==> src/rtl/ps2_pkg.sv <==
// Shared definitions for the PS/2 key decoder: scan codes, event fields, ASCII codes.
package ps2_pkg;

   localparam int unsigned SCAN_W  = 8;
   localparam int unsigned REC_W   = 16;
   localparam int unsigned ASCII_W = 8;

   // rec_data field positions
   localparam int unsigned EXT_BIT = 12;
   localparam int unsigned BRK_BIT = 8;

   // Set-2 scan codes with special handling
   localparam logic [SCAN_W-1:0] SC_LSHIFT   = 8'h12;
   localparam logic [SCAN_W-1:0] SC_RSHIFT   = 8'h59;
   localparam logic [SCAN_W-1:0] SC_CTRL     = 8'h14;
   localparam logic [SCAN_W-1:0] SC_CAPS     = 8'h58;
   localparam logic [SCAN_W-1:0] SC_ENTER    = 8'h5A;
   localparam logic [SCAN_W-1:0] SC_KP_SLASH = 8'h4A;
   localparam logic [SCAN_W-1:0] SC_SPACE    = 8'h29;
   localparam logic [SCAN_W-1:0] SC_BKSP     = 8'h66;
   localparam logic [SCAN_W-1:0] SC_ESC      = 8'h76;
   localparam logic [SCAN_W-1:0] SC_TAB      = 8'h0D;

   // ASCII codes for the non-printing keys
   localparam logic [ASCII_W-1:0] ASCII_CR    = 8'h0D;
   localparam logic [ASCII_W-1:0] ASCII_BS    = 8'h08;
   localparam logic [ASCII_W-1:0] ASCII_ESC   = 8'h1B;
   localparam logic [ASCII_W-1:0] ASCII_TAB   = 8'h09;
   localparam logic [ASCII_W-1:0] ASCII_SPACE = 8'h20;
   localparam logic [ASCII_W-1:0] ASCII_SLASH = 8'h2F;

   // Decoded receiver event
   typedef struct packed {
      logic              ext;
      logic              brk;
      logic [SCAN_W-1:0] code;
   } scan_evt_t;

endpackage

==> src/rtl/ps2_scan2ascii.sv <==
// Combinational Set-2 (US layout) scan code to ASCII translation.
module ps2_scan2ascii
   import ps2_pkg::*;
(
   input  logic [SCAN_W-1:0]  code,
   input  logic               ext,
   input  logic               shift,
   input  logic               caps,
   input  logic               ctrl,
   output logic [ASCII_W-1:0] ascii,
   output logic               hit
);

   logic [ASCII_W-1:0] upper;
   logic [ASCII_W-1:0] dig_plain;
   logic [ASCII_W-1:0] dig_shift;
   logic [ASCII_W-1:0] ctl_ch;
   logic               is_letter;
   logic               is_digit;
   logic               is_ctl;

   // Letter keys: uppercase character for each code
   always_comb begin
      upper     = '0;
      is_letter = 1'b1;
      case (code)
         8'h1C: upper = 8'h41;
         8'h32: upper = 8'h42;
         8'h21: upper = 8'h43;
         8'h23: upper = 8'h44;
         8'h24: upper = 8'h45;
         8'h2B: upper = 8'h46;
         8'h34: upper = 8'h47;
         8'h33: upper = 8'h48;
         8'h43: upper = 8'h49;
         8'h3B: upper = 8'h4A;
         8'h42: upper = 8'h4B;
         8'h4B: upper = 8'h4C;
         8'h3A: upper = 8'h4D;
         8'h31: upper = 8'h4E;
         8'h44: upper = 8'h4F;
         8'h4D: upper = 8'h50;
         8'h15: upper = 8'h51;
         8'h2D: upper = 8'h52;
         8'h1B: upper = 8'h53;
         8'h2C: upper = 8'h54;
         8'h3C: upper = 8'h55;
         8'h2A: upper = 8'h56;
         8'h1D: upper = 8'h57;
         8'h22: upper = 8'h58;
         8'h35: upper = 8'h59;
         8'h1A: upper = 8'h5A;
         default: is_letter = 1'b0;
      endcase
   end

   // Digit row: plain digit and its shifted symbol
   always_comb begin
      dig_plain = '0;
      dig_shift = '0;
      is_digit  = 1'b1;
      case (code)
         8'h45: begin dig_plain = 8'h30; dig_shift = 8'h29; end
         8'h16: begin dig_plain = 8'h31; dig_shift = 8'h21; end
         8'h1E: begin dig_plain = 8'h32; dig_shift = 8'h40; end
         8'h26: begin dig_plain = 8'h33; dig_shift = 8'h23; end
         8'h25: begin dig_plain = 8'h34; dig_shift = 8'h24; end
         8'h2E: begin dig_plain = 8'h35; dig_shift = 8'h25; end
         8'h36: begin dig_plain = 8'h36; dig_shift = 8'h5E; end
         8'h3D: begin dig_plain = 8'h37; dig_shift = 8'h26; end
         8'h3E: begin dig_plain = 8'h38; dig_shift = 8'h2A; end
         8'h46: begin dig_plain = 8'h39; dig_shift = 8'h28; end
         default: is_digit = 1'b0;
      endcase
   end

   // Control keys; only keypad Enter and keypad slash survive from the E0 set
   always_comb begin
      ctl_ch = '0;
      is_ctl = 1'b1;
      if (ext) begin
         case (code)
            SC_ENTER:    ctl_ch = ASCII_CR;
            SC_KP_SLASH: ctl_ch = ASCII_SLASH;
            default:     is_ctl = 1'b0;
         endcase
      end else begin
         case (code)
            SC_SPACE: ctl_ch = ASCII_SPACE;
            SC_ENTER: ctl_ch = ASCII_CR;
            SC_BKSP:  ctl_ch = ASCII_BS;
            SC_ESC:   ctl_ch = ASCII_ESC;
            SC_TAB:   ctl_ch = ASCII_TAB;
            default:  is_ctl = 1'b0;
         endcase
      end
   end

   // Apply modifiers: Ctrl beats case on letters, Shift alone selects digit symbols
   always_comb begin
      ascii = '0;
      hit   = 1'b0;
      if (is_letter && !ext) begin
         hit = 1'b1;
         if (ctrl) begin
            ascii = upper & 8'h1F;
         end else if (shift ^ caps) begin
            ascii = upper;
         end else begin
            ascii = upper | 8'h20;
         end
      end else if (is_digit && !ext) begin
         hit   = 1'b1;
         ascii = shift ? dig_shift : dig_plain;
      end else if (is_ctl) begin
         hit   = 1'b1;
         ascii = ctl_ch;
      end
   end

endmodule

==> src/rtl/ps2_key_decoder.sv <==
// PS/2 key decoder: modifier tracking, ASCII translation and a show-ahead character FIFO.
module ps2_key_decoder
   import ps2_pkg::*;
#(
   parameter int unsigned FIFO_DEPTH = 8,
   parameter int unsigned ADDR_W     = 3
) (
   input  logic               sys_clk,
   input  logic               sys_rst,
   input  logic [REC_W-1:0]   rec_data,
   input  logic               rec_flag,
   input  logic               key_ready,
   output logic               key_valid,
   output logic [ASCII_W-1:0] key_ascii,
   output logic               shift_o,
   output logic               ctrl_o,
   output logic               caps_o,
   output logic               overflow,
   input  logic               overflow_clr,
   output logic [ADDR_W:0]    fifo_count
);

   localparam int unsigned CNT_W = ADDR_W + 1;

   scan_evt_t          evt;
   logic               unused_rec;
   logic               is_lshift;
   logic               is_rshift;
   logic               is_lctrl;
   logic               is_rctrl;
   logic               is_caps;
   logic               is_mod;
   logic [ASCII_W-1:0] xl_ascii;
   logic               xl_hit;

   logic               lshift_q;
   logic               rshift_q;
   logic               lctrl_q;
   logic               rctrl_q;
   logic               caps_q;
   logic               caps_held_q;

   logic               push_q;
   logic [ASCII_W-1:0] char_q;

   logic [ASCII_W-1:0] mem [FIFO_DEPTH];
   logic [ADDR_W-1:0]  wr_ptr;
   logic [ADDR_W-1:0]  rd_ptr;
   logic [CNT_W-1:0]   count_q;
   logic               full;
   logic               pop;
   logic               wr_en;
   logic               drop;

   // Field extraction; remaining rec_data bits carry nothing for us
   assign evt        = '{ext: rec_data[EXT_BIT], brk: rec_data[BRK_BIT], code: rec_data[SCAN_W-1:0]};
   assign unused_rec = ^{rec_data[REC_W-1:EXT_BIT+1], rec_data[EXT_BIT-1:BRK_BIT+1]};

   // Modifier classification (E0 12 / E0 59 are fake shifts, not real ones)
   assign is_lshift = !evt.ext && (evt.code == SC_LSHIFT);
   assign is_rshift = !evt.ext && (evt.code == SC_RSHIFT);
   assign is_lctrl  = !evt.ext && (evt.code == SC_CTRL);
   assign is_rctrl  =  evt.ext && (evt.code == SC_CTRL);
   assign is_caps   = !evt.ext && (evt.code == SC_CAPS);
   assign is_mod    = is_lshift | is_rshift | is_lctrl | is_rctrl | is_caps;

   assign shift_o = lshift_q | rshift_q;
   assign ctrl_o  = lctrl_q | rctrl_q;
   assign caps_o  = caps_q;

   // Translation sees the modifier state from before this event
   ps2_scan2ascii u_scan2ascii (
      .code  (evt.code),
      .ext   (evt.ext),
      .shift (shift_o),
      .caps  (caps_q),
      .ctrl  (ctrl_o),
      .ascii (xl_ascii),
      .hit   (xl_hit)
   );

   // Modifier state; Caps toggles only on the first make so typematic repeats are harmless
   always_ff @(posedge sys_clk or posedge sys_rst) begin
      if (sys_rst) begin
         lshift_q    <= 1'b0;
         rshift_q    <= 1'b0;
         lctrl_q     <= 1'b0;
         rctrl_q     <= 1'b0;
         caps_q      <= 1'b0;
         caps_held_q <= 1'b0;
      end else if (rec_flag) begin
         if (is_lshift) lshift_q <= !evt.brk;
         if (is_rshift) rshift_q <= !evt.brk;
         if (is_lctrl)  lctrl_q  <= !evt.brk;
         if (is_rctrl)  rctrl_q  <= !evt.brk;
         if (is_caps) begin
            if (evt.brk) begin
               caps_held_q <= 1'b0;
            end else begin
               if (!caps_held_q) caps_q <= !caps_q;
               caps_held_q <= 1'b1;
            end
         end
      end
   end

   // Event stage: one-cycle push of a translated make code
   always_ff @(posedge sys_clk or posedge sys_rst) begin
      if (sys_rst) begin
         push_q <= 1'b0;
         char_q <= '0;
      end else begin
         push_q <= rec_flag && !evt.brk && !is_mod && xl_hit;
         if (rec_flag) char_q <= xl_ascii;
      end
   end

   assign full      = (count_q == CNT_W'(FIFO_DEPTH));
   assign key_valid = (count_q != '0);
   assign pop       = key_valid & key_ready;
   assign wr_en     = push_q & (!full | pop);
   assign drop      = push_q & full & !pop;

   assign key_ascii  = key_valid ? mem[rd_ptr] : '0;
   assign fifo_count = count_q;

   // Character storage
   always_ff @(posedge sys_clk or posedge sys_rst) begin
      if (sys_rst) begin
         for (int unsigned i = 0; i < FIFO_DEPTH; i++) mem[i] <= '0;
      end else if (wr_en) begin
         mem[wr_ptr] <= char_q;
      end
   end

   // Pointers, occupancy and sticky overflow (a drop beats a same-cycle clear)
   always_ff @(posedge sys_clk or posedge sys_rst) begin
      if (sys_rst) begin
         wr_ptr   <= '0;
         rd_ptr   <= '0;
         count_q  <= '0;
         overflow <= 1'b0;
      end else begin
         if (wr_en) wr_ptr <= wr_ptr + ADDR_W'(1);
         if (pop)   rd_ptr <= rd_ptr + ADDR_W'(1);
         case ({wr_en, pop})
            2'b10:   count_q <= count_q + CNT_W'(1);
            2'b01:   count_q <= count_q - CNT_W'(1);
            default: count_q <= count_q;
         endcase
         if (drop) begin
            overflow <= 1'b1;
         end else if (overflow_clr) begin
            overflow <= 1'b0;
         end
      end
   end

endmodule

==> config.mk <==
export PLATFORM = asap7
export DESIGN_NAME = ps2_key_decoder
export DESIGN_NICKNAME = d
export VERILOG_FILES = /design/src/rtl/ps2_pkg.sv /design/src/rtl/ps2_scan2ascii.sv /design/src/rtl/ps2_key_decoder.sv
export SDC_FILE = /design/constraint.sdc
export NUM_CORES = 1
export LEC_CHECK = 0
export BUFFER_PORTS_ARGS = -buffer_cell BUFx2_ASAP7_75t_R
export CAP_MARGIN = 10
export CORE_UTILIZATION = 28
export CORNER = BC
export DETAILED_ROUTE_END_ITERATION = 8
export PLACE_DENSITY = 0.49
export SETUP_SLACK_MARGIN = 40.0
export SLEW_MARGIN = 20
export SYNTH_ARGS = -nofsm -noshare
export SYNTH_HDL_FRONTEND = slang
export SYNTH_SLANG_ARGS = --single-unit
==> constraint.sdc <==
# times in ps, capacitances in fF
create_clock -name sys_clk -period 240 [get_ports sys_clk]
set_clock_uncertainty 10 [all_clocks]
set_input_delay 36 -clock sys_clk [delete_from_list [all_inputs] [get_ports sys_clk]]
set_output_delay 36 -clock sys_clk [all_outputs]
set_load 2 [all_outputs]
==> flow_metrics.env, run 1 <==
export IMPL_async_flop_share_pct=100
export IMPL_fp_dieH_um=18.5
export IMPL_start_util_pct=28.7
export IMPL_outcome="finished with violations"
export IMPL_irDropWorstVdd_v=0.0107
export IMPL_cts_tree="done"
export IMPL_setup_ws_ps=-27.9
export IMPL_numCtsBuffers=9
export IMPL_ys_seq_area_share_pct=40.0
export IMPL_worst_slew_pin_slew_ps=121
export IMPL_final_max_slew_viol_count=0
export IMPL_synth_top_area_share_pct=40.0
export IMPL_clockBufferDepth=2
export IMPL_drt_first_iter_violations=163
export IMPL_clock_sinks=81
export IMPL_routed_wl_um=1830
export IMPL_synth_cell_types=40
export IMPL_crit_family="flip-flops"
export IMPL_grt_usage_pct=6.50
export IMPL_synth_area_per_cell_sq_um=0.133
export IMPL_drc=0
export IMPL_critPathSlowestCell="DFFASRHQNx1"
export IMPL_num_rows=60
export IMPL_synth_cells=576
export IMPL_cp_arrival_ps=222
export IMPL_startpoint_type="register"
export IMPL_drv_cap=0
export IMPL_die_w_um=18.5
export IMPL_violations="setup timing"
export IMPL_clkLatencyLatePin_ps=50
export IMPL_nets=765
export IMPL_power_density_mw_per_mm2=21700
export IMPL_grt_overflow_total=0
export IMPL_period_needed_ps=268
export IMPL_ys_top_cells_by_count="DFFASRHQNx1, NAND2x1, INVx1"
export IMPL_synth_area_sq_um=76.7
export IMPL_vias=5957
export IMPL_drive_gt1_share_pct=40.3
export IMPL_synth_area_leaders="DFFASRHQNx1, NAND2x1, OA21x2"
export IMPL_grt_max_degree=71
export IMPL_min_period_over_period_pct=112
export IMPL_synth_most_common_cell="DFFASRHQNx1"
export IMPL_preCtsSetupSlack_ps=-7.60
export IMPL_htree_levels=3
export IMPL_hpwl_um=1270
export IMPL_setup_viol=7
export IMPL_critical_path_cell_chain="BUFx10 -> NAND2x1 -> OA211x2 -> OR3x1 -> AND3x1 -> BUFx2"
export IMPL_total_power_uw=2090
export IMPL_wl_per_cell_um=2.12
export IMPL_io_buffers=30
export IMPL_worstSetupPathDepth=6
export IMPL_hold_path_class="in -> async"
export IMPL_die_area_sq_um=344
export IMPL_path_max_fanout=31
export IMPL_cp_required_ps=194
export IMPL_rsz0062_at_grt="true"
export IMPL_grt_pass1_vias=5463
export IMPL_crit_buf_inv=2
export IMPL_fmax_mhz=3730
export IMPL_yosysWarnings=1
export IMPL_cts_root_buffer="BUFx4"
export IMPL_place_congestion=0.560
export IMPL_hold_viol=0
export IMPL_drtAntennaViolNets=0
export IMPL_clk_pin_slew_ps=21
export IMPL_slowest_delay_ps=50
export IMPL_reg2regPathDepth=10
export IMPL_netlist_top_cell_by_area="DFFASRHQNx1"
export IMPL_firstDrtPassIters=4
export IMPL_num_antenna_cells=0
export IMPL_io_pins=38
export IMPL_synth_flop_cell="DFFASRHQNx1"
export IMPL_power_leakage_uw=0.0619
export IMPL_syn_to_final_growth_pct=25.7
export IMPL_ys_ff_latch=81
export IMPL_grt_pass1_wl_um=2850
export IMPL_critPathKind="reg -> out"
export IMPL_via_per_inst=6.87
export IMPL_maxSlewHeadroom_pct=62.3
export IMPL_endpoint_kind="output pin"
export IMPL_core_sq_um=267
[cell type report]
class | count | area [sq um]
fill | 1308 | 170
multi-input combinational | 397 | 43.6
sequential | 81 | 30.7
timing repair buffer | 109 | 10.5
tie | 82 | 3.59
tap | 120 | 3.50
inverter | 62 | 2.90
clock buffer | 13 | 1.41
clock inverter | 3 | 0.277
[metal layers]
| metal | vias up | routed length [um] | global-route usage [%] |
|---|---|---|---|
| M1 | 2226 | - | - |
| M2 | 3395 | 708 | 14.8 |
| M3 | 294 | 958 | 13.6 |
| M4 | 42 | 121 | 1.10 |
| M5 | 0 | 45 | 2.00 |
| M6 | 0 | 0 | 0 |
| M7 | - | 0 | 0 |
[report_power, final]
| part | internal, uW | total, uW | leakage (uW) | switching (uW) |
|---|---|---|---|---|
| Combinational | 553 | 1050 | 0.0510 | 494 |
| Sequential | 607 | 711 | 0.00960 | 103 |
| Clock | 146 | 331 | 0.00129 | 185 |
[tightest hold or removal path: stages]
cell and delay, ps:
BUFx2 10, BUFx2 12, BUFx2 13, INVx2 17
[sequential cells by signal, indices dropped and copies added (netlist names)]
signal and count:
lshift_q 1, rshift_q 1, fifo_count 4, char_q 7
caps_held_q 1, overflow 1, mem 56, caps_o 1
wr_ptr 3, rd_ptr 3, rctrl_q 1, push_q 1
lctrl_q 1
[worst paths after layout]
path	endpoint	from	slack, ps
setup / recovery	key_ascii[4]	rd_ptr[0]	-28
hold / removal	fifo_count[0]	sys_rst	4
setup reg to reg	fifo_count[3]	fifo_count[0]	0.9
hold reg to reg	mem[37]	mem[37]	29
max in group asynchronous	char_q[2]	sys_rst	140
min in group sys_clk	overflow	key_ready	6
[stage by stage]
step | util, % | area [sq um] | hold WS (ps) | setup TNS, ps | cells
finish | 36.1 | 96.4 | 4.41 | -171 | 867
global route | 36.1 | 96.4 | 3.05 | -216 | 867
CTS | 35.5 | 94.7 | 2.34 | -153 | 860
detailed placement | 33.4 | 89.1 | 29.7 | -17.3 | 819
global placement | 33.4 | 89.1 | 29.1 | -12.9 | 819
floorplan | - | 82.6 | 27.6 | -17.2 | 656
[what timing repair did]
item,4_1_cts,5_1_grt
hold buffers,6,0
resized for setup,36,25
pin swaps,12,7
cloned,5,1
setup endpoints to repair,68,71
endpoints found under the hold margin,17,0
setup buffers,14,6
[cells by family (layout without fill, tap and decap cells)]
| kind of cell | Yosys count | count (layout) | share of synthesized area, % |
|---|---|---|---|
| AO/OA/AOI/OAI | 152 | 152 | 22.8 |
| flip-flops | 81 | 81 | 40.0 |
| buffers and inverters | 101 | 187 | 7.70 |
| adder cells (fa/ha/maj) | 2 | 2 | 0.532 |
| AND/OR/NAND/NOR | 228 | 233 | 26.7 |
| other | 2 | 82 | 0.114 |
| XOR/XNOR | 10 | 10 | 2.09 |
[layout by cell type, fill, tap and decap left out, types with 22 or more instances in the layout]
cell          n
AND2x2       22
AND2x4       24
AND3x1       45
AOI21x1      34
BUFx2        30
BUFx3        59
DFFASRHQNx1  81
INVx1        51
NAND2x1      68
OA211x2      28
OA21x2       43
TIEHIx1      81
No activity file was read; power rests on OpenSTA's default activity.
==> run 2, diff against run 1 <==
--- a/config.mk
+++ b/config.mk
@@ -7,10 +7,12 @@
 export LEC_CHECK = 0
 export BUFFER_PORTS_ARGS = -buffer_cell BUFx2_ASAP7_75t_R
 export CAP_MARGIN = 10
+export CELL_PAD_IN_SITES_DETAIL_PLACEMENT = 1
+export CELL_PAD_IN_SITES_GLOBAL_PLACEMENT = 1
 export CORE_UTILIZATION = 28
 export CORNER = BC
 export DETAILED_ROUTE_END_ITERATION = 8
-export PLACE_DENSITY = 0.49
+export PLACE_DENSITY = 0.57
 export SETUP_SLACK_MARGIN = 40.0
 export SLEW_MARGIN = 20
 export SYNTH_ARGS = -nofsm -noshare
==> flow_metrics.env, run 2 (synthesis gave the netlist of run 1 again) <==
export IMPL_numCtsBuffers=9
export IMPL_start_util_pct=28.7
export IMPL_drc=0
export IMPL_grt_usage_pct=7.01
export IMPL_tns_ps=-214
export IMPL_placed_area_sq_um=89.7
export IMPL_rsz0062_at_grt="true"
export IMPL_finish_instance_area_sq_um=96.8
export IMPL_crit_buf_inv=2
export IMPL_use_m3_pct=15.4
export IMPL_critical_path_cell_chain="BUFx24 -> NAND2x1 -> OA211x2 -> OR3x1 -> AND3x1 -> BUFx3"
export IMPL_die_w_um=18.5
export IMPL_maxSlewHeadroom_pct=73.4
export IMPL_die_area_sq_um=344
export IMPL_fmax_mhz=3670
export IMPL_nets=769
export IMPL_period_needed_ps=273
export IMPL_hold_viol=0
export IMPL_final_cell_mix="DFFASRHQNx1, TIEHIx1, BUFx3"
export IMPL_slowest_delay_ps=52
export IMPL_clkLatencyLatePin_ps=49
export IMPL_worst_slew_pin_slew_ps=85.0
export IMPL_clk_pin_slew_ps=20
export IMPL_path_max_fanout=30
export IMPL_vias=5877
export IMPL_instances_no_fill=870
export IMPL_grt_max_degree=31
export IMPL_power_density_mw_per_mm2=22300
export IMPL_drtAntennaViolNets=0
export IMPL_grt_overflow_total=0
export IMPL_num_antenna_cells=0
export IMPL_fp_dieH_um=18.5
export IMPL_place_congestion=0.564
export IMPL_firstDrtPassIters=3
export IMPL_final_max_slew_viol_count=0
export IMPL_via_per_inst=6.76
export IMPL_seq_area_sq_um=30.7
export IMPL_largest_register="mem"
export IMPL_grt_use_m2_pct=15.6
export IMPL_power_leakage_uw=0.0618
export IMPL_top_usage_layer="M2"
export IMPL_largest_reg_flops=56
export IMPL_setup_ws_ps=-32.5
export IMPL_critPathSlowestCell="DFFASRHQNx1"
export IMPL_core_sq_um=267
export IMPL_fillCellCount=1579
export IMPL_violations="setup timing"
export IMPL_wl_m4_um=93
export IMPL_wirelength_m2_um=782
export IMPL_grt_pass1_vias=5706
export IMPL_crit_family="flip-flops"
export IMPL_routed_wl_um=1990
export IMPL_drt_first_iter_violations=144
export IMPL_io_pins=38
export IMPL_reg2reg_slack_ps=-4
export IMPL_syn_to_final_growth_pct=26.2
export IMPL_io_buffers=30
export IMPL_placedCellCount=823
export IMPL_cp_required_ps=194
export IMPL_route_m3_wl_um=1070
export IMPL_clock_sinks=81
export IMPL_drv_cap=0
export IMPL_hold_path_class="in -> reg"
export IMPL_hpwl_um=1400
export IMPL_startpoint_type="register"
export IMPL_cts_tree="done"
export IMPL_num_rows=60
export IMPL_cts_root_buffer="BUFx4"
export IMPL_htree_levels=3
export IMPL_outcome="finished with violations"
export IMPL_cp_arrival_ps=227
export IMPL_irDropWorstVdd_v=0.0116
export IMPL_setup_viol=8
export IMPL_critPathKind="reg -> out"
export IMPL_drive_gt1_share_pct=40.5
export IMPL_min_period_over_period_pct=114
export IMPL_wl_per_cell_um=2.28
export IMPL_multi_input_area_sq_um=43.4
export IMPL_clockBufferDepth=2
export IMPL_grt_pass1_wl_um=3070
export IMPL_endpoint_kind="output pin"
export IMPL_use_m4_pct=1.25
## run 2: worst min-delay path: cells and delay by family
kind | cells | cell delay [ps]
AOI/OAI and AO/OA | 1 | 13
buffers and inverters | 3 | 25
## run 2: routing by layer
layer	up-vias	part of all wire, %
M1	2233	-
M2	3400	39
M3	207	54
M4	37	4.7
M5	0	2.1
M6	0	0
M7	-	0
## run 2: metrics by stage
| stage | hold slack, ps | power, uW | util, % | setup WS [ps] |
|---|---|---|---|---|
| after floorplan | 27.6 | 1490 | - | -17.2 |
| after global placement | 29.3 | 1680 | 33.6 | -6.10 |
| after detailed placement | 29.6 | 1690 | 33.6 | -7.80 |
| after CTS | 1.49 | 2140 | 35.8 | -27.4 |
| after global routing | 0.517 | 2230 | 36.3 | -35.8 |
| final | 2.31 | 2160 | 36.3 | -32.5 |
## run 2: area by class of cell
class	count	area share (%)
multi-input cells	397	44.8
flip-flops and latches	81	31.7
repair buffers	113	11.4
tie cells	82	3.71
well taps	120	3.62
inverters	62	2.97
clock buffers	12	1.49
clock inverters	3	0.301
## run 2: where the power goes
part / leakage (uW) / switching (uW) / total [uW] / internal [uW]
clock: 0.00137 / 184 / 339 / 155
combinational: 0.0508 / 512 / 1110 / 601
sequential: 0.00960 / 102 / 709 / 607
total: 0.0618 / 798 / 2160 / 1360
## run 2: final timing paths
path	start	end	cells after the start
min in group asynchronous	sys_rst	lctrl_q	4
hold reg to reg	mem[43]	mem[43]	1
max in group asynchronous	sys_rst	mem[20]	5
setup / recovery	rd_ptr[0]	key_ascii[1]	6
setup reg to reg	fifo_count[0]	fifo_count[3]	10
hold / removal	overflow_clr	overflow	4
## run 2: what timing repair did
| item | CTS | global route |
|---|---|---|
| resized for setup | 36 | 14 |
| setup endpoints to repair | 67 | 72 |
| hold endpoints to repair | 20 | 0 |
| pin swaps | 13 | 10 |
| setup buffers | 12 | 7 |
| gates cloned | 7 | 1 |
| hold buffers | 5 | 0 |
==> run 3, diff against run 2 <==
--- a/config.mk
+++ b/config.mk
@@ -5,6 +5,7 @@
 export SDC_FILE = /design/constraint.sdc
 export NUM_CORES = 1
 export LEC_CHECK = 0
+export ABC_AREA = 1
 export BUFFER_PORTS_ARGS = -buffer_cell BUFx2_ASAP7_75t_R
 export CAP_MARGIN = 10
 export CELL_PAD_IN_SITES_DETAIL_PLACEMENT = 1
==> flow_metrics.env, run 3 <==
export IMPL_ys_top_cells_by_count="NOR2x1, AO21x1, DFFASRHQNx1"
export IMPL_grt_usage_pct=6.84
export IMPL_synth_area_sq_um=80.8
export IMPL_synth_cell_types=36
export IMPL_via_per_inst=6.55
export IMPL_slowest_delay_ps=50
export IMPL_nets=813
export IMPL_grt_pass1_vias=5862
export IMPL_cp_common_cell="AO21x1"
export IMPL_whs_ps=3.19
export IMPL_final_cell_mix="AO21x1, NOR2x1, DFFASRHQNx1, TIEHIx1, NAND2x1"
export IMPL_path_max_fanout=7
export IMPL_power_density_mw_per_mm2=21600
export IMPL_synth_most_common_cell="NOR2x1"
export IMPL_cts_tree="done"
export IMPL_setup_ws_ps=-21.8
export IMPL_largest_reg_flops=56
export IMPL_netlist_top_cell_by_area="DFFASRHQNx1"
export IMPL_ys_ff_latch=81
export IMPL_synth_cells=619
export IMPL_io_pins=38
export IMPL_cp_required_ps=194
export IMPL_core_sq_um=284
export IMPL_seq_area_sq_um=30.7
export IMPL_vias=6019
export IMPL_outcome="finished with violations"
export IMPL_syn_to_final_growth_pct=22.9
export IMPL_start_util_pct=28.5
export IMPL_cp_arrival_ps=216
export IMPL_period_needed_ps=262
export IMPL_final_common_cell="AO21x1"
export IMPL_die_w_um=19.0
export IMPL_grt_max_degree=29
export IMPL_crit_buf_inv=3
export IMPL_grt_overflow_total=0
export IMPL_synth_area_leaders="DFFASRHQNx1, NOR2x1, AO21x1"
export IMPL_hold_path_class="in -> reg"
export IMPL_critPathSlowestCell="DFFASRHQNx1"
export IMPL_largest_register="mem"
export IMPL_drt_first_iter_violations=112
export IMPL_critical_path_cell_chain="INVx2 -> BUFx6f -> AO21x1 -> AO21x1 -> AO32x1 -> NOR2x1 -> BUFx3"
export IMPL_yosysWarnings=1
export IMPL_clock_sinks=81
export IMPL_grt_pass1_wl_um=3150
export IMPL_firstDrtPassIters=3
export IMPL_violations="setup timing"
export IMPL_drive_gt1_share_pct=28.1
export IMPL_die_area_sq_um=360
export IMPL_async_flop_share_pct=100
export IMPL_irDropWorstVdd_v=0.00456
export IMPL_htree_levels=3
export IMPL_min_period_over_period_pct=109
export IMPL_clk_pin_slew_ps=21
export IMPL_drtAntennaViolNets=0
export IMPL_worst_slew_pin_slew_ps=78.5
export IMPL_crit_family="compound AO/OA/AOI/OAI gates"
export IMPL_hpwl_um=1470
export IMPL_rsz0062_at_grt="true"
export IMPL_synth_top_area_share_pct=38.0
export IMPL_routed_wl_um=2090
export IMPL_final_max_slew_viol_count=0
export IMPL_setup_viol=7
export IMPL_hold_viol=0
export IMPL_num_antenna_cells=0
export IMPL_wl_per_cell_um=2.27
export IMPL_fillCellCount=1649
export IMPL_ys_seq_area_share_pct=38.0
export IMPL_clockBufferDepth=2
export IMPL_numCtsBuffers=9
export IMPL_startpoint_type="register"
export IMPL_drv_cap=0
export IMPL_place_congestion=0.546
export IMPL_cts_root_buffer="BUFx4"
export IMPL_fin_util_pct=35.0
export IMPL_clkLatencyLatePin_ps=49
export IMPL_io_buffers=30
export IMPL_fp_dieH_um=19.0
export IMPL_synth_area_per_cell_sq_um=0.131
export IMPL_power_leakage_uw=0.0578
export IMPL_maxSlewHeadroom_pct=75.5
export IMPL_endpoint_kind="output pin"
export IMPL_synth_flop_cell="DFFASRHQNx1"
export IMPL_fmax_mhz=3820
export IMPL_multi_input_area_sq_um=47.5
export IMPL_critPathKind="reg -> out"
export IMPL_num_rows=62
export IMPL_drc=0
## run 3: changes by cell type after synthesis, sizes merged, moves of 16 or more
cell,delta
OA211,-28
AND3,-21
AO21,+109
AOI21,-16
OA21,-35
AND2,-36
OR3,-21
NOR2,+130
## run 3: power breakdown
group	leakage [uW]	switching, uW	total, uW	internal (uW)
clock network	0.00123	185	323	138
logic	0.0465	534	1090	555
registers	0.0101	110	729	618
total	0.0578	829	2140	1310
## run 3: per-layer routing
layer	global-route usage, %	wire (um)	vias to the layer above	part of all wire [%]
M2	15.7	818	3447	39
M6	0	0	0	0
M7	0	0	-	0
M3	14.8	1110	253	53
M4	0.938	119	28	5.7
M5	1.69	39	0	1.9
M1	-	-	2291	-
## run 3: logic make-up after synthesis
group	share of synthesized area [%]
and+or+nand+nor	32.5
AOI/OAI and AO/OA	20.0
DFF	38.0
buffers and inverters	6.70
xor gates and xnor gates	2.18
adders and majority gates	0.505
other	0.108
## run 3: final cells by class
| type | count | area share (%) |
|---|---|---|
| clock buffers | 12 | 1.31 |
| clock inverters | 4 | 0.323 |
| inverters | 51 | 2.79 |
| multi-input cells | 463 | 47.9 |
| flip-flops and latches | 81 | 30.9 |
| well taps | 124 | 3.64 |
| tie cells | 82 | 3.61 |
| repair buffers | 101 | 9.44 |
| repair inverters | 1 | 0.0881 |
## run 3: worst min-delay path: stages
cell and delay (ps):
BUFx2 10, BUFx2 11, INVx1 4, AO32x1 13
## run 3: path summary, 6_finish.rpt
check / from / end / slack (ps) / depth (start not counted)
max reg2reg: fifo_count[1] / fifo_count[3] / 8 / 9
min reg2reg: caps_held_q / caps_held_q / 28 / 1
min in group asynchronous: sys_rst / mem[0] / 12 / 4
min: overflow_clr / overflow / 3 / 4
max in group asynchronous: sys_rst / fifo_count[3] / 147 / 5
max: rd_ptr[0] / key_ascii[3] / -22 / 7
## run 3: metrics by stage
stage	setup TNS (ps)	area, sq um	power (uW)	setup slack [ps]	std cells
after floorplan	-10.7	84.7	1480	-10.7	699
after global placement	0	91.6	1660	0.323	866
after detailed placement	-2.57	91.6	1670	-2.39	866
after CTS	-134	95.9	2060	-21.9	901
after global routing	-194	99.3	2210	-30.2	919
final	-133	99.3	2140	-21.8	919
## run 3: repair_timing
action	CTS	global route
pin swaps	11	8
setup endpoints to repair	69	71
resized for setup	24	36
hold endpoints to repair	16	0
setup buffers	11	11
hold buffers	3	0
gates cloned	5	7
